<file path="src/rtl/quad_enc_rx_pkg.sv">
// quad_enc_pkg: default widths, quadrature state encoding and step classification.
package quad_enc_pkg;
    localparam int FILT_LEN_DEF = 4;
    localparam int POS_W_DEF    = 32;
    localparam int PER_W_DEF    = 24;
    localparam int DIV_W_DEF    = 16;
    localparam int ERR_W_DEF    = 8;
    typedef enum logic [1:0] {S00 = 2'b00, S10 = 2'b10, S11 = 2'b11, S01 = 2'b01} quad_t;
    typedef enum logic [1:0] {NONE, FWD, REV, ILLEGAL} step_t;
    // {A,B} maps to a phase index {B, A^B}; the phase difference classifies the move
    function automatic step_t step_dir(quad_t prev, quad_t cur);
        logic [1:0] p;
        logic [1:0] c;
        logic [1:0] d;
        p = prev;
        c = cur;
        d = {c[0], ^c} - {p[0], ^p};
        return d == 2'd1 ? FWD : d == 2'd3 ? REV : d == 2'd2 ? ILLEGAL : NONE;
    endfunction
endpackage

</file>
<file path="src/rtl/quad_enc_rx_if.sv">
// quad_enc_rx_if: differential encoder lines {Z,B,A}; the encoder drives the master side.
interface quad_enc_rx_if;
    logic [2:0] ENC_P;
    logic [2:0] ENC_N;
    modport master (output ENC_P, ENC_N);
    modport slave (input ENC_P, ENC_N);
endinterface

</file>
<file path="src/rtl/quad_enc_rx_filt.sv">
// quad_enc_filt: per-channel 2-FF synchroniser, glitch filter and P==N detector.
module quad_enc_filt import quad_enc_pkg::*; #(
    parameter int FILT_LEN = FILT_LEN_DEF
) (
    input  logic CLK,
    input  logic RST,
    input  logic p,
    input  logic n,
    input  logic freeze,
    output logic filt,
    output logic eq,
    output logic eq_long
);
    localparam int CW = $clog2(FILT_LEN + 1);
    logic [1:0] p_sync;
    logic [1:0] n_sync;
    logic [CW-1:0] chg_cnt;
    logic [CW-1:0] eq_cnt;
    logic p_s;
    logic take;
    assign p_s = p_sync[1];
    assign eq = p_s == n_sync[1];
    assign eq_long = eq && eq_cnt == CW'(FILT_LEN - 1);
    assign take = !freeze && p_s != filt && chg_cnt == CW'(FILT_LEN - 1);
    always_ff @(posedge CLK or posedge RST)
        if (RST) begin
            p_sync  <= '0;
            n_sync  <= '0;
            chg_cnt <= '0;
            eq_cnt  <= '0;
            filt    <= 1'b0;
        end else begin
            p_sync  <= {p_sync[0], p};
            n_sync  <= {n_sync[0], n};
            eq_cnt  <= !eq ? '0 : eq_cnt == CW'(FILT_LEN - 1) ? eq_cnt : eq_cnt + 1'b1;
            chg_cnt <= freeze || p_s == filt || take ? '0 : chg_cnt + 1'b1;
            if (take) filt <= p_s;
        end
endmodule

</file>
<file path="src/rtl/quad_enc_rx.sv">
// quad_enc_rx: differential quadrature receiver with 4x decode, period
// measurement, backlash-compensated line trigger and differential fault detection.
module quad_enc_rx import quad_enc_pkg::*; #(
    parameter int FILT_LEN = FILT_LEN_DEF,
    parameter int POS_W    = POS_W_DEF,
    parameter int PER_W    = PER_W_DEF,
    parameter int DIV_W    = DIV_W_DEF,
    parameter int ERR_W    = ERR_W_DEF
) (
    input  logic                    CLK,
    input  logic                    RST,
    quad_enc_rx_if.slave            enc,
    input  logic [DIV_W-1:0]        DIV,
    input  logic                    INDEX_CLR_EN,
    output logic signed [POS_W-1:0] POS,
    output logic                    DIR,
    output logic                    STEP,
    output logic [PER_W-1:0]        PERIOD,
    output logic                    PERIOD_VLD,
    output logic                    STALL,
    output logic                    LINE_TRIG,
    output logic [ERR_W-1:0]        ERR_CNT,
    output logic                    FAULT
);
    localparam logic [1:0] ST_INIT    = 2'd0;
    localparam logic [1:0] ST_RUN     = 2'd1;
    localparam logic [1:0] ST_STALLED = 2'd2;
    localparam logic [PER_W-1:0] PER_MAX = '1;
    localparam logic signed [DIV_W:0] ACC_MIN = {1'b1, DIV_W'(1)};
    logic [2:0] filt;
    logic [2:0] eq;
    logic [2:0] eq_long;
    logic [2:0] cur;
    logic [2:0] prev;
    logic [1:0] state;
    logic [PER_W-1:0] per_cnt;
    logic [PER_W-1:0] per_nxt;
    logic signed [DIV_W:0] acc;
    logic signed [DIV_W+1:0] acc_inc;
    logic [DIV_W-1:0] div_eff;
    logic [POS_W-1:0] pos_delta;
    step_t sd;
    logic step_ok;
    logic fwd;
    logic trig_ok;
    logic ill;
    logic idx_clr;
    for (genvar i = 0; i < 3; i++) begin : g_ch
        quad_enc_filt #(.FILT_LEN(FILT_LEN)) u_filt (
            .CLK(CLK),
            .RST(RST),
            .p(enc.ENC_P[i]),
            .n(enc.ENC_N[i]),
            .freeze(FAULT),
            .filt(filt[i]),
            .eq(eq[i]),
            .eq_long(eq_long[i])
        );
    end
    // decode compares the registered filtered state against its previous value
    assign sd = step_dir(quad_t'({prev[0], prev[1]}), quad_t'({cur[0], cur[1]}));
    assign fwd = sd == FWD;
    assign step_ok = !FAULT && (sd == FWD || sd == REV);
    assign ill = !FAULT && sd == ILLEGAL;
    assign idx_clr = !FAULT && INDEX_CLR_EN && cur[2] && !prev[2];
    assign div_eff = DIV == '0 ? DIV_W'(1) : DIV;
    assign acc_inc = {acc[DIV_W], acc} + 1'b1;
    assign trig_ok = step_ok && fwd && acc_inc >= $signed({2'b00, div_eff});
    assign pos_delta = !step_ok ? '0 : fwd ? POS_W'(1) : '1;
    assign per_nxt = step_ok ? PER_W'(1) : per_cnt == PER_MAX ? per_cnt : per_cnt + 1'b1;
    always_ff @(posedge CLK or posedge RST)
        if (RST) begin
            cur        <= '0;
            prev       <= '0;
            state      <= ST_INIT;
            per_cnt    <= '0;
            acc        <= '0;
            POS        <= '0;
            DIR        <= 1'b0;
            STEP       <= 1'b0;
            PERIOD     <= '0;
            PERIOD_VLD <= 1'b0;
            STALL      <= 1'b0;
            LINE_TRIG  <= 1'b0;
            ERR_CNT    <= '0;
            FAULT      <= 1'b0;
        end else begin
            cur        <= filt;
            prev       <= cur;
            FAULT      <= FAULT ? |eq : |eq_long;
            STEP       <= step_ok;
            LINE_TRIG  <= trig_ok;
            POS        <= (idx_clr ? '0 : POS) + pos_delta;
            per_cnt    <= per_nxt;
            STALL      <= per_nxt == PER_MAX;
            PERIOD_VLD <= step_ok && state == ST_RUN;
            state      <= step_ok ? ST_RUN : state == ST_RUN && per_nxt == PER_MAX ? ST_STALLED : state;
            if (step_ok) DIR <= fwd;
            if (step_ok && state == ST_RUN) PERIOD <= per_cnt;
            if (ill && ERR_CNT != '1) ERR_CNT <= ERR_CNT + 1'b1;
            // backward steps build up debt that forward motion must repay before the next line
            if (step_ok) acc <= trig_ok ? '0 : fwd ? acc + 1'b1 : acc == ACC_MIN ? acc : acc - 1'b1;
        end
endmodule

</file>
<file path="src/flat_wrapper.sv">
// flat-port wrapper written by rule: the top's interface ports become plain ports
module quad_enc_rx_flat import quad_enc_pkg::*;
#(
    parameter int FILT_LEN = FILT_LEN_DEF,
    parameter int POS_W    = POS_W_DEF,
    parameter int PER_W    = PER_W_DEF,
    parameter int DIV_W    = DIV_W_DEF,
    parameter int ERR_W    = ERR_W_DEF
)
  (CLK, RST, DIV, INDEX_CLR_EN, POS, DIR, STEP, PERIOD, PERIOD_VLD, STALL, LINE_TRIG, ERR_CNT, FAULT, enc_ENC_P, enc_ENC_N);
  quad_enc_rx_if enc_i ();
  input  logic CLK;
  input  logic RST;
  input  logic [DIV_W-1:0] DIV;
  input  logic INDEX_CLR_EN;
  output logic signed [POS_W-1:0] POS;
  output logic DIR;
  output logic STEP;
  output logic [PER_W-1:0] PERIOD;
  output logic PERIOD_VLD;
  output logic STALL;
  output logic LINE_TRIG;
  output logic [ERR_W-1:0] ERR_CNT;
  output logic FAULT;
  input wire logic [$bits(enc_i.ENC_P)-1:0] enc_ENC_P;
  input wire logic [$bits(enc_i.ENC_N)-1:0] enc_ENC_N;
  assign enc_i.ENC_P = enc_ENC_P;
  assign enc_i.ENC_N = enc_ENC_N;
  quad_enc_rx #(.FILT_LEN(FILT_LEN), .POS_W(POS_W), .PER_W(PER_W), .DIV_W(DIV_W), .ERR_W(ERR_W)) u_core (.CLK(CLK), .RST(RST), .enc(enc_i), .DIV(DIV), .INDEX_CLR_EN(INDEX_CLR_EN), .POS(POS), .DIR(DIR), .STEP(STEP), .PERIOD(PERIOD), .PERIOD_VLD(PERIOD_VLD), .STALL(STALL), .LINE_TRIG(LINE_TRIG), .ERR_CNT(ERR_CNT), .FAULT(FAULT));
endmodule
</file>
<file path="config.mk">
export PLATFORM = ihp-sg13g2
export DESIGN_NAME = quad_enc_rx_flat
export DESIGN_NICKNAME = d
export VERILOG_FILES = /design/src/rtl/quad_enc_rx_pkg.sv /design/src/rtl/quad_enc_rx_if.sv /design/src/rtl/quad_enc_rx_filt.sv /design/src/rtl/quad_enc_rx.sv /design/src/flat_wrapper.sv
export SDC_FILE = /design/constraint.sdc
export NUM_CORES = 1
export LEC_CHECK = 0
export ABC_CLOCK_PERIOD_IN_PS = 4000
export BUFFER_PORTS_ARGS = -buffer_cell sg13g2_buf_4
export CORE_ASPECT_RATIO = 0.75
export CORE_MARGIN = 22
export CORE_UTILIZATION = 60
export DETAILED_ROUTE_END_ITERATION = 10
export PLACE_DENSITY_LB_ADDON = 0.1
export SKIP_CTS_REPAIR_TIMING = 1
export SLEW_MARGIN = 10
export SYNTH_ARGS = -nofsm -noshare
export SYNTH_HDL_FRONTEND = slang
export SYNTH_HIERARCHICAL = 1
export SYNTH_SLANG_ARGS = --single-unit
</file>
<file path="constraint.sdc">
create_clock -name CLK -period 4 [get_ports CLK]
set_input_delay 1.2 -clock CLK [delete_from_list [all_inputs] [get_ports CLK]]
set_output_delay 1.2 -clock CLK [all_outputs]
set_load 0.01 [all_outputs]
</file>
# Yosys cells after proc, flatten, opt, wreduce, memory -nomap -nowiden
# Cells that the tools add are included.
[classes]
add_sub_neg = 13
order_cmp = 1
eq_ne = 30
n_mux = 24
reduce_logical = 35
[op_table]
columns = ["cell", "count"]
rows = [
  ["$mux 32", 3],
  ["$mux 17", 3],
  ["$eq 24x24->1 const B", 2],
  ["$mux 24", 2],
  ["$add 32x32->32", 1],
  ["$mux 3", 9],
  ["$add 24x1->24 const B", 1],
  ["$logic_and 1x1->1", 19],
  ["$add 17x2->18 const B", 1],
  ["$add 3x1->3 const B", 6],
  ["$eq 3x2->1 const B", 6],
  ["$ge 18x17->1", 1],
  ["$add 17x1->17 const B", 1],
  ["$eq 17x17->1 const B", 1],
  ["$sub 17x1->17 const B", 1],
  ["$logic_not 16->1", 1],
  ["$mux 16", 1],
  ["$mux 2", 5],
  ["$add 8x1->8 const B", 1],
  ["$eq 2x2->1 const B", 4],
  ["$ne 8x8->1 const B", 1],
  ["$logic_or 1x1->1", 7],
  ["$eq 1x1->1", 6],
  ["$eq 2x1->1 const B", 3],
  ["other kinds (10)", 17],
]
[word_totals]
ff_bits = 152
in_bits = 25
out_inout_bits = 70
elab_cells = 132

# Depth between registers and ports, before layout
# Gate-level depths: netlist of run 1.
[depth]
word_depth = 14
mapped_depth = 15

# Modules after synthesis
# Netlist of run 1, hierarchy kept.
[modules_own_cells]
columns = ["mod", "n_inst", "cells_per_inst", "area_each_um2"]
rows = [
  ["quad_enc_rx", 1, 1009, 14579.8],
  ["quad_enc_filt", 3, 33, 753.0],
]

# Least setup slack after synthesis of run 1
# OpenSTA, ideal clock, no wires.
[synth_timing]
path_type = "input -> register"
from = "in INDEX_CLR_EN"
to = "reg u_core.POS[21]"
setup_time_ns = 0.138
t_arrival_ns = 2.606
path_slack_ns = 1.256
stages = 12
n_path_buf = 3
path_cell_list = "nand2b_1 -> buf_2 -> o21ai_1 -> or4_1 -> a221oi_1 -> o21ai_1 -> buf_4 -> o21ai_1 -> buf_4 -> nand4_1 -> nor2b_1 -> a221oi_1"
[synth_via]
elab_chain_len = 5
[synth_lines]
columns = ["element", "line_no", "text"]
rows = [
  ["start, declared", "flat_wrapper.sv:15", "input logic INDEX_CLR_EN;"],
  ["$logic_and 1x1->1 (3 in series)", "quad_enc_rx.sv:65", "assign idx_clr = !FAULT && INDEX_CLR_EN && cur[2] && !prev[2];"],
  ["$mux 32", "quad_enc_rx.sv:93", "POS <= (idx_clr ? '0 : POS) + pos_delta;"],
  ["$add 32x32->32", "quad_enc_rx.sv:93", ""],
  ["end signal, assigned", "quad_enc_rx.sv:93", ""],
  ["end, declared", "quad_enc_rx.sv:15", "output logic signed [POS_W-1:0] POS,"],
]
# Every way passes these cells.
# A chain may end at the register's enable or synchronous reset.

# Final worst setup path of run 1
# Same ends and word-level chain as after synthesis.

==> results of run 1 <==
[final cells by class]
class | count | share of cell area
clock inverters | 8 | 0.00222
clock buffers | 49 | 0.0766
flip-flops and latches | 152 | 0.379
multi-input cells | 801 | 0.424
repair buffers | 184 | 0.103
inverters | 53 | 0.0147
[metrics by stage]
stage / total power, mW / hold slack, ns / cells / setup WS, ns
final: 7.00 / 0.191 / 1247 / 1.06
after floorplan: 4.53 / 0.184 / 1108 / 0.553
after detailed placement: 5.26 / 0.184 / 1190 / 0.701
after global routing: 7.36 / 0.192 / 1247 / 0.884
after CTS: 7.00 / 0.191 / 1247 / 1.09
after global placement: 5.22 / 0.184 / 1190 / 0.826
[worst max-delay path, cell delays in order]
cell      delay, ns
buf_4          0.06
nand2b_1       0.12
o21ai_1        0.15
or4_1          0.21
a221oi_1       0.30
o21ai_1        0.32
o21ai_1        0.35
nand4_1        0.21
nor2b_1        0.11
a221oi_1       0.13
[state kept, by name, summed over array words and instances, names as in the netlist]
register / cells
u_core/acc: 17
u_core/g_ch.u_filt/p_sync: 6
u_core/cur: 3
u_core/POS: 32
u_core/g_ch.u_filt/filt: 3
u_core/STEP: 1
u_core/g_ch.u_filt/n_sync: 6
u_core/state: 2
u_core/PERIOD_VLD: 1
u_core/per_cnt: 24
u_core/ERR_CNT: 8
u_core/g_ch.u_filt/chg_cnt: 9
u_core/g_ch.u_filt/eq_cnt: 9
u_core/FAULT: 1
u_core/PERIOD: 24
u_core/LINE_TRIG: 1
u_core/prev: 3
u_core/DIR: 1
u_core/STALL: 1
[how the worst min path moves through the flow]
stage                                                end  slack [ns]                                 startpoint  depth (start not counted)
6_report       u_core/g_ch[1].u_filt/p_sync[1]$_DFF_PP0_        0.19  u_core/g_ch[1].u_filt/p_sync[0]$_DFF_PP0_                          0
5_1_grt        u_core/g_ch[2].u_filt/n_sync[1]$_DFF_PP0_        0.19  u_core/g_ch[2].u_filt/n_sync[0]$_DFF_PP0_                          0
4_1_cts        u_core/g_ch[1].u_filt/p_sync[1]$_DFF_PP0_        0.19  u_core/g_ch[1].u_filt/p_sync[0]$_DFF_PP0_                          0
3_5_place_dp   u_core/g_ch[2].u_filt/n_sync[1]$_DFF_PP0_        0.18  u_core/g_ch[2].u_filt/n_sync[0]$_DFF_PP0_                          0
3_3_place_gp   u_core/g_ch[0].u_filt/n_sync[1]$_DFF_PP0_        0.18  u_core/g_ch[0].u_filt/n_sync[0]$_DFF_PP0_                          0
2_1_floorplan  u_core/g_ch[0].u_filt/n_sync[1]$_DFF_PP0_        0.18  u_core/g_ch[0].u_filt/n_sync[0]$_DFF_PP0_                          0
[cells by family after synthesis]
logic type,share of synthesized area
buffers and inverters,0.0633
DFF,0.442
xor gates and xnor gates,0.0690
AOI/OAI and AO/OA,0.123
muxes,0.0399
and+or+nand+nor,0.263
[metal layers]
layer   GRT usage  share of wire  up-vias
Metal1          -              -     4267
Metal2      0.232           0.50     3869
Metal3      0.168           0.47      227
Metal4    0.00184          0.030        4
Metal5          0        0.00080        -
[power by group]
group          internal, mW  switching [mW]  total [mW]
registers              2.62           0.303        2.92
clock network          1.19           0.532        1.72
logic                  1.00            1.35        2.35
[Yosys cell counts, drive strengths merged (30+ instances only)]
| cell type | number |
|---|---|
| nand4 | 37 |
| nor2 | 95 |
| xnor2 | 63 |
| nand2 | 71 |
| nor3 | 54 |
| a21oi | 80 |
| nand3 | 57 |
| o21ai | 76 |
| and2 | 30 |
| mux2 | 37 |
| buf | 102 |
| dfrbpq | 152 |
| inv | 53 |
==> run_results.csv, run 1 <==
group,metric,value,unit
sta,slew_violations,0,
clock_network,clkSlewWorstSetupHoldPaths,0.03,ns
global_routing,groute.usage.overall,0.0990,
detailed_routing,routed_wl,33600,um
cells_and_area,layout_commonest_cell,"dfrbpq_1",
logic_synthesis,synth.distinct_cells,33,
cells_and_area,final-seq-area,7450,um^2
global_routing,grt_pass1_vias,8450,
cells_and_area,layout_common_cells,"152 x dfrbpq_1, 94 x buf_4, 94 x nor2_1",
run,drv_cap,0,
clock_network,ctsLongestPathBuffers,3,
detailed_routing,detail_route.first_pass.iterations,5,
sta,hold_viol,0,
floorplanning,fp.coreArea,27700,um^2
detailed_routing,post_drt_via_cell_ratio,6.71,
logic_synthesis,postSynthAreaPerCell,15.2,um^2
worst_setup_path,critical_path.endpoint,"u_core/POS[21]$_DFF_PP0_",
logic_synthesis,synth.ff_latch_count,152,
clock_network,cts_root_buf,"buf_8",
cells_and_area,final.fill_count,1297,
cells_and_area,multi_input_gate_area,8330,um^2
pwr,leakage_power,636,nW
cells_and_area,design.final.nets,1266,
worst_hold_path,timing.hold.worst.class,"reg -> reg",
sta,setup_tns,0,ns
floorplanning,boundaryPins,95,
detailed_routing,ant_nets,0,
logic_synthesis,ranking_of_synthesized_cells_by_area,"dfrbpq_1 44%, xnor2_1 5.4%, a21oi_1 4.3%",
worst_setup_path,regToRegSetupSlack,1.38,ns
worst_setup_path,crit_start,"INDEX_CLR_EN",
worst_setup_path,regToRegEndpoint,"u_core/POS[21]$_DFF_PP0_",
worst_setup_path,setup.worst_path.end_class,"flip-flop",
worst_setup_path,timing.critical_path.fanout_max,8,
sta,worst_slew_pin_slew,0.655,ns
detailed_routing,metal3_length,15700,um
sta,achievable-frequency,340,MHz
floorplanning,die_y,189,um
floorplanning,row_count,38,
clock_network,cts.htree.levels,5,
logic_synthesis,yosysSeqAreaShare,0.442,
sta,min_period,2.94,ns
cells_and_area,signed_area_change_from_the_synthesized_netlist_to_the_final_layout,16.6,%
cells_and_area,antenna_cells,0,
clock_network,clock_tree_from_tritoncts,"done",
worst_setup_path,cp_data_arrival_time,3.18,ns
logic_synthesis,yosysTopAreaCell,"dfrbpq_1",
placed_design,io_buffer_count,94,
clock_network,clock_sink_count,152,
detailed_routing,post_drt_wl_per_cell,26.9,um
global_routing,pin_count_of_the_biggest_net_entering_global_routing,17,
logic_synthesis,synth_top_area_share,0.442,
pwr,max-vdd-ir-drop,5.97,mV
logic_synthesis,yosysWarningCount,7,
logic_synthesis,mappedNetlistNets,1133,
worst_setup_path,worstSetupStartpointType,"input port",
pwr,power.density_cell_area,356,nW/um^2
sta,setup_repair_after_global_routing_missed_its_margin,"no",
floorplanning,floorplan.initialDensity,0.608,
clock_network,clkLatencyLatePin,0.37,ns
sta,max-slew-margin-rel,0.739,
floorplanning,floorplan.die_area,44900,um^2
placed_design,place_area,18100,um^2
global_routing,grt.overflow.total,0,
cells_and_area,layout-drive-gt1-share,0.123,
clock_network,numCtsBuffers,49,
global_routing,grt_pass1_wl,53500,um
cells_and_area,final_core_util,0.708,
sta,fin_worst_skew,0.00665,ns
detailed_routing,routedLengthmetal2,16800,um
placed_design,detailed_place_hpwl,25500,um
logic_synthesis,synthesis.instances,1108,
detailed_routing,metal4WireLength,1010,um
cells_and_area,postLayoutCellArea,19600,um^2
run_status,failed_checks,"max-fanout violations",
run_status,outcome,"finished, violations left",
sta,min_period_over_period,0.736,
worst_setup_path,required_arrival_time_at_the_worst_endpoint,4.23,ns
detailed_routing,dr_total_vias,8367,
global_routing,grt_antenna_before_repair,0,
floorplanning,well_tap_count,0,
placed_design,globalplace.congestion,0.509,
worst_setup_path,r2r_start,"u_core/cur[1]$_DFF_PP0_",
logic_synthesis,netlist_area,16800,um^2
worst_setup_path,critical_path_class,"in -> reg",
detailed_routing,drt-initial-drc-count,539,
sta,number_of_max_fanout_violations_in_the_final_report,1,
worst_setup_path,worst-r2r-cell-count,11,
detailed_routing,drcViolationCount,0,
sta,setup_viol,0,
logic_synthesis,postSynth.topFlopCell,"dfrbpq_1",
floorplanning,die_w,237,um
Note: power is estimated with default switching activity, not from simulation.
==> run 2: changes to the inputs <==
Settings changed: ABC_CLOCK_PERIOD_IN_PS 4000 to 3000.
Clock period 4 ns to 3 ns, I/O delays scaled along.
==> run 2 against run 1 <==
Net effect: the run still ends with max-fanout violations unresolved; clock-buffer cell count unchanged; sequential power increased by 34%; non-clock buffer count is 4 higher; first-iteration DRC count is 1.3% higher; clock power is 33% higher; die area unchanged; via count increased by 1.0%; total power up 34%; sequential share of layout area is 0.077 points lower; register-to-register slack got worse by 1.0 ns; highest routed layer unchanged.
==> run_results.csv, run 2 (synthesis gave the netlist of run 1 again) <==
group,metric,value,unit
pwr,p_clk_frac,0.245,
placed_design,detailed_place_hpwl,25400,um
pwr,power_switching_share,0.312,
worst_setup_path,crit_start,"INDEX_CLR_EN",
floorplanning,die_w,237,um
cells_and_area,largest_reg_flops,32,
worst_setup_path,worst-r2r-cell-count,10,
placed_design,place_area,18100,um^2
pwr,power,9.35,mW
pwr,p_int,6.43,mW
sta,setup_tns,0,ns
worst_setup_path,setup.worst_path.end_class,"flip-flop",
worst_setup_path,worstSetupStartpointType,"input port",
run,drv_cap,0,
detailed_routing,drt-initial-drc-count,546,
run_status,failed_checks,"max-fanout violations",
worst_setup_path,cp_data_arrival_time,2.94,ns
pwr,switchingPower,2.92,mW
clock_network,cts_root_buf,"buf_8",
worst_setup_path,critical_path.max_stage_delay,0.35,ns
clock_network,clkLatencyLatePin,0.38,ns
detailed_routing,post_drt_wl_per_cell,26.9,um
clock_network,cts.htree.levels,5,
placed_design,io_buffer_count,94,
pwr,leakage_power,634,nW
cells_and_area,postLayoutCellArea,19700,um^2
worst_hold_path,timing.hold.worst.class,"reg -> reg",
pwr,share_seq_of_total_power,0.417,
worst_hold_path,worst_hold_startpoint,"u_core/g_ch[2].u_filt/p_sync[0]$_DFF_PP0_",
global_routing,groute.usage.overall,0.100,
sta,min_period_over_period,0.903,
global_routing,groute.layer.metal4.usage,0.00213,
sta,fin_hold_ws,0.191,ns
floorplanning,floorplan.initialDensity,0.608,
sta,hold_viol,0,
cells_and_area,final_core_util,0.710,
cells_and_area,layout_commonest_cell,"dfrbpq_1",
placed_design,globalplace.congestion,0.504,
cells_and_area,regMostFlops,"u_core/POS",
detailed_routing,metal4WireLength,1120,um
detailed_routing,post_drt_via_cell_ratio,6.76,
worst_hold_path,whs_path_depth,0,
detailed_routing,detail_route.first_pass.iterations,5,
sta,max-slew-margin-rel,0.714,
sta,setup_repair_after_global_routing_missed_its_margin,"no",
cells_and_area,antenna_cells,0,
cells_and_area,layout-drive-gt1-share,0.127,
worst_setup_path,timing.critical_path.fanout_max,7,
global_routing,grt_antenna_before_repair,0,
clock_network,ctsLongestPathBuffers,3,
sta,post_layout_worst_setup_margin,0.290,ns
global_routing,grt.overflow.total,0,
cells_and_area,design.final.nets,1270,
worst_setup_path,critical_path_class,"in -> reg",
floorplanning,floorplan.die_area,44900,um^2
run_status,outcome,"finished, violations left",
global_routing,pin_count_of_the_biggest_net_entering_global_routing,17,
placed_design,post-place-ws,0.0180,ns
worst_setup_path,critical_path.slowest_cell,"a221oi_1",
cells_and_area,signed_area_change_from_the_synthesized_netlist_to_the_final_layout,16.8,%
clock_network,clock_tree_from_tritoncts,"done",
detailed_routing,metal3_length,15800,um
worst_setup_path,worstPathCellList,"buf_4 -> nand2b_1 -> nor2_2 -> buf_1 -> nor2_1 -> a221oi_1 -> o21ai_1 -> nor4_1 -> nand3_1 -> a21o_1 -> nand3_1",
detailed_routing,ant_nets,0,
global_routing,grt_pass1_wl,54500,um
floorplanning,boundaryPins,95,
detailed_routing,drcViolationCount,0,
clock_network,clock_sink_count,152,
sta,slew_violations,0,
placed_design,placed_cells,1194,
cells_and_area,top_regs,"u_core/POS x32, u_core/PERIOD x24, u_core/per_cnt x24",
global_routing,grt.busiest_layer,"Metal2",
sta,worst_slew_pin_slew,0.716,ns
pwr,power.density_cell_area,475,nW/um^2
detailed_routing,routed_wl,33700,um
global_routing,metal3_usage,0.171,
floorplanning,die_y,189,um
global_routing,metal2_usage,0.234,
floorplanning,well_tap_count,0,
floorplanning,fp.coreArea,27700,um^2
clock_network,clkSlewWorstSetupHoldPaths,0.03,ns
sta,min_period,2.71,ns
sta,setup_viol,0,
floorplanning,row_count,38,
sta,achievable-frequency,369,MHz
sta,fin_worst_skew,0.0261,ns
worst_setup_path,r2r_start,"u_core/acc[2]$_DFFE_PP0P_",
worst_setup_path,required_arrival_time_at_the_worst_endpoint,3.23,ns
pwr,pwr-share-comb,0.338,
cells_and_area,final_cells,1251,
detailed_routing,dr_total_vias,8451,
sta,number_of_max_fanout_violations_in_the_final_report,1,
worst_setup_path,path_common_cell,"nand3_1",
clock_network,numCtsBuffers,49,
global_routing,grt_pass1_vias,8601,
pwr,max-vdd-ir-drop,10.3,mV
cells_and_area,layout_common_cells,"152 x dfrbpq_1, 94 x buf_4, 94 x nor2_1",
detailed_routing,routedLengthmetal2,16700,um
## run 2: cell count changes in the layout (fill, tap and decap cells not counted)
cell | before | now
inv_1 | 61 | 60
buf_2 | 0 | 5
inv_2 | 0 | 1
buf_1 | 90 | 89
## run 2: critical path, delay by kind of cell
kind	cells	cell delay [ns]
and+or+nand+nor	6	0.96
buffers and inverters	2	0.27
AOI/OAI and AO/OA	3	0.81
## run 2: worst paths after layout
path | end | slack (ns)
worst max-delay path | u_core/POS[28]$_DFF_PP0_ | 0.29
max in group asynchronous | u_core/POS[8]$_DFF_PP0_ | 1.58
min in group asynchronous | u_core/FAULT$_DFF_PP0_ | 0.78
worst min register to register | u_core/g_ch[2].u_filt/p_sync[1]$_DFF_PP0_ | 0.19
worst min-delay path | u_core/g_ch[2].u_filt/p_sync[1]$_DFF_PP0_ | 0.19
worst max register to register | u_core/acc[11]$_DFFE_PP0P_ | 0.38
## run 2: area by class of cell
| type | count | area [um^2] |
|---|---|---|
| multi-input combinational | 801 | 8330 |
| fill | 1286 | 8050 |
| sequential | 152 | 7450 |
| timing repair buffer | 188 | 2060 |
| clock buffer | 49 | 1500 |
| inverter | 53 | 290 |
| clock inverter | 8 | 43.5 |
## run 2: power groups by stage
stage | clock network (mW) | registers, mW | logic [mW]
floorplan | 0 | 3.75 | 2.28
global route | 2.41 | 3.96 | 3.47
finish | 2.29 | 3.90 | 3.16
CTS | 2.31 | 3.90 | 3.13
global placement | 0 | 3.91 | 3.07
detailed placement | 0 | 3.92 | 3.10
## run 2: layer usage
metal	up-vias	part of all wire
Metal2	3943	0.50
Metal4	4	0.033
Metal3	236	0.47
Metal5	-	0.00024
Metal1	4268	-
==> run 3: changes to the inputs <==
Settings changed: CAP_MARGIN set to 20, PLACE_DENSITY_LB_ADDON 0.1 to 0.12.
==> run 3 against run 2 <==
Net effect: clock skew fell by 0.015 ns; via count increased by 0.64%; the flow still finishes with violations (max-fanout violations); critical path type unchanged; worst hold slack worse by 0.0015 ns; clock power is essentially flat; largest power group unchanged; design area grew 0.18%; combinational power hardly changed.
==> run_results.csv, run 3 (synthesis gave the netlist of run 1 again) <==
group,metric,value,unit
placed_design,detailed_place_hpwl,25300,um
worst_setup_path,critical_path.max_stage_delay,0.35,ns
pwr,max-vdd-ir-drop,11.2,mV
placed_design,io_buffer_count,94,
global_routing,grt_pass1_vias,8398,
global_routing,grt_antenna_before_repair,0,
floorplanning,well_tap_count,0,
detailed_routing,detail_route.first_pass.iterations,5,
sta,setup_tns,0,ns
cells_and_area,design.final.nets,1276,
sta,number_of_max_fanout_violations_in_the_final_report,1,
pwr,power,9.34,mW
cells_and_area,signed_area_change_from_the_synthesized_netlist_to_the_final_layout,17.0,%
worst_setup_path,crit_start,"INDEX_CLR_EN",
pwr,p_int,6.43,mW
pwr,leakage_power,631,nW
worst_setup_path,setup.worst_path.end_class,"flip-flop",
sta,hold_viol,0,
worst_setup_path,worst-r2r-cell-count,10,
placed_design,post-place-ws,0.130,ns
pwr,share_seq_of_total_power,0.416,
worst_setup_path,critical_path_class,"in -> reg",
sta,min_period,2.60,ns
sta,max-slew-margin-rel,0.769,
floorplanning,boundaryPins,95,
worst_setup_path,path_common_cell,"o21ai_1",
worst_setup_path,timing.critical_path.fanout_max,6,
cells_and_area,final.fill_count,1313,
detailed_routing,dr_total_vias,8505,
sta,achievable-frequency,385,MHz
pwr,power.density_cell_area,474,nW/um^2
cells_and_area,regMostFlops,"u_core/POS",
worst_hold_path,timing.hold.worst.class,"reg -> reg",
clock_network,clkSlewWorstSetupHoldPaths,0.03,ns
pwr,pwr-share-comb,0.339,
detailed_routing,routed_wl,33500,um
clock_network,clkLatencyLatePin,0.37,ns
worst_setup_path,regToRegEndpoint,"u_core/POS[21]$_DFF_PP0_",
pwr,switchingPower,2.91,mW
run_status,outcome,"finished, violations left",
sta,min_period_over_period,0.865,
sta,post_layout_worst_setup_margin,0.404,ns
cells_and_area,layout_common_cells,"152 x dfrbpq_1, 99 x buf_1, 94 x buf_4, 94 x nor2_1, 80 x a21oi_1",
sta,worst_slew_pin_slew,0.578,ns
clock_network,clock_sink_count,152,
cells_and_area,top_regs,"u_core/POS x32, u_core/PERIOD x24, u_core/per_cnt x24",
worst_setup_path,critical_path.endpoint,"u_core/POS[21]$_DFF_PP0_",
worst_setup_path,r2r_start,"u_core/FAULT$_DFF_PP0_",
global_routing,pin_count_of_the_biggest_net_entering_global_routing,17,
global_routing,grt.overflow.total,0,
cells_and_area,antenna_cells,0,
sta,setup_viol,0,
clock_network,numCtsBuffers,49,
cells_and_area,layout-drive-gt1-share,0.123,
cells_and_area,final_core_util,0.711,
clock_network,cts.htree.levels,5,
detailed_routing,drcViolationCount,0,
floorplanning,die_w,237,um
floorplanning,die_y,189,um
sta,setup_repair_after_global_routing_missed_its_margin,"no",
global_routing,grt_pass1_wl,53600,um
pwr,p_clk_frac,0.244,
floorplanning,floorplan.initialDensity,0.608,
clock_network,clock_tree_from_tritoncts,"done",
cells_and_area,final-seq-area,7450,um^2
floorplanning,row_count,38,
cells_and_area,final_cells,1257,
floorplanning,fp.coreArea,27700,um^2
detailed_routing,ant_nets,0,
run,drv_cap,0,
worst_setup_path,critical_path.slowest_cell,"o21ai_1",
run_status,failed_checks,"max-fanout violations",
floorplanning,floorplan.die_area,44900,um^2
worst_setup_path,worstSetupStartpointType,"input port",
clock_network,ctsLongestPathBuffers,3,
sta,fin_worst_skew,0.0107,ns
global_routing,groute.usage.overall,0.0992,
worst_setup_path,regToRegSetupSlack,0.56,ns
clock_network,cts_root_buf,"buf_8",
cells_and_area,multi_input_gate_area,8330,um^2
placed_design,globalplace.congestion,0.507,
detailed_routing,post_drt_wl_per_cell,26.7,um
placed_design,placed_cells,1200,
sta,slew_violations,0,
detailed_routing,post_drt_via_cell_ratio,6.77,
cells_and_area,largest_reg_flops,32,
detailed_routing,drt-initial-drc-count,575,
worst_setup_path,required_arrival_time_at_the_worst_endpoint,3.24,ns
worst_setup_path,cp_data_arrival_time,2.83,ns
pwr,power_switching_share,0.312,
worst_setup_path,worstPathCellList,"buf_4 -> nand2b_1 -> o21ai_1 -> or4_1 -> a221oi_1 -> o21ai_1 -> o21ai_1 -> nand4_1 -> nor2b_1 -> a221oi_1",
cells_and_area,layout_commonest_cell,"dfrbpq_1",
run 3: cell count changes in the layout (fill, tap and decap cells not counted):
cell | before | now
buf_1 | 89 | 99
buf_2 | 5 | 1
run 3: final cells by class:
cell class	count	share of cell area
clock buffers	49	0.0763
clock inverters	8	0.00221
inverters	53	0.0147
multi-input cells	801	0.423
flip-flops and latches	152	0.378
repair buffers	194	0.106
run 3: worst min-delay path by stage:
stage / start / slack (ns) / end / depth (start not counted)
finish: u_core/g_ch[1].u_filt/p_sync[0]$_DFF_PP0_ / 0.19 / u_core/g_ch[1].u_filt/p_sync[1]$_DFF_PP0_ / 0
global route: u_core/g_ch[1].u_filt/p_sync[0]$_DFF_PP0_ / 0.20 / u_core/g_ch[1].u_filt/p_sync[1]$_DFF_PP0_ / 0
CTS: u_core/g_ch[1].u_filt/p_sync[0]$_DFF_PP0_ / 0.19 / u_core/g_ch[1].u_filt/p_sync[1]$_DFF_PP0_ / 0
detailed placement: u_core/g_ch[0].u_filt/p_sync[0]$_DFF_PP0_ / 0.18 / u_core/g_ch[0].u_filt/p_sync[1]$_DFF_PP0_ / 0
global placement: u_core/g_ch[1].u_filt/p_sync[0]$_DFF_PP0_ / 0.18 / u_core/g_ch[1].u_filt/p_sync[1]$_DFF_PP0_ / 0
floorplan: u_core/g_ch[0].u_filt/n_sync[0]$_DFF_PP0_ / 0.18 / u_core/g_ch[0].u_filt/n_sync[1]$_DFF_PP0_ / 0
run 3: routing by layer:
metal   track usage  share of wire  wire length [um]  vias to the layer above
Metal3        0.168           0.47             15800                      274
Metal1            -              -                 -                     4271
Metal2        0.232           0.49             16500                     3949
Metal5            0        0.00072                24                        -
Metal4      0.00252          0.036              1210                       11
run 3: power by group through the flow:
stage               logic (mW)  registers (mW)  clock network, mW
floorplan                 2.28            3.75                  0
global placement          3.08            3.90                  0
detailed placement        3.12            3.90                  0
CTS                       3.15            3.89               2.30
global route              3.48            3.94               2.39
finish                    3.17            3.89               2.28
run 3: worst max-delay path: cells and delay by family:
kind                   cells  cell delay [ns]
AOI/OAI and AO/OA          5             1.22
and+or+nand+nor            4             0.64
buffers and inverters      1             0.06
run 3: through the flow:
step	instance area, um^2	hold WS, ns
2_1_floorplan	16800	0.184
3_3_place_gp	18200	0.184
3_5_place_dp	18200	0.184
4_1_cts	19700	0.189
5_1_grt	19700	0.196
6_report	19700	0.190
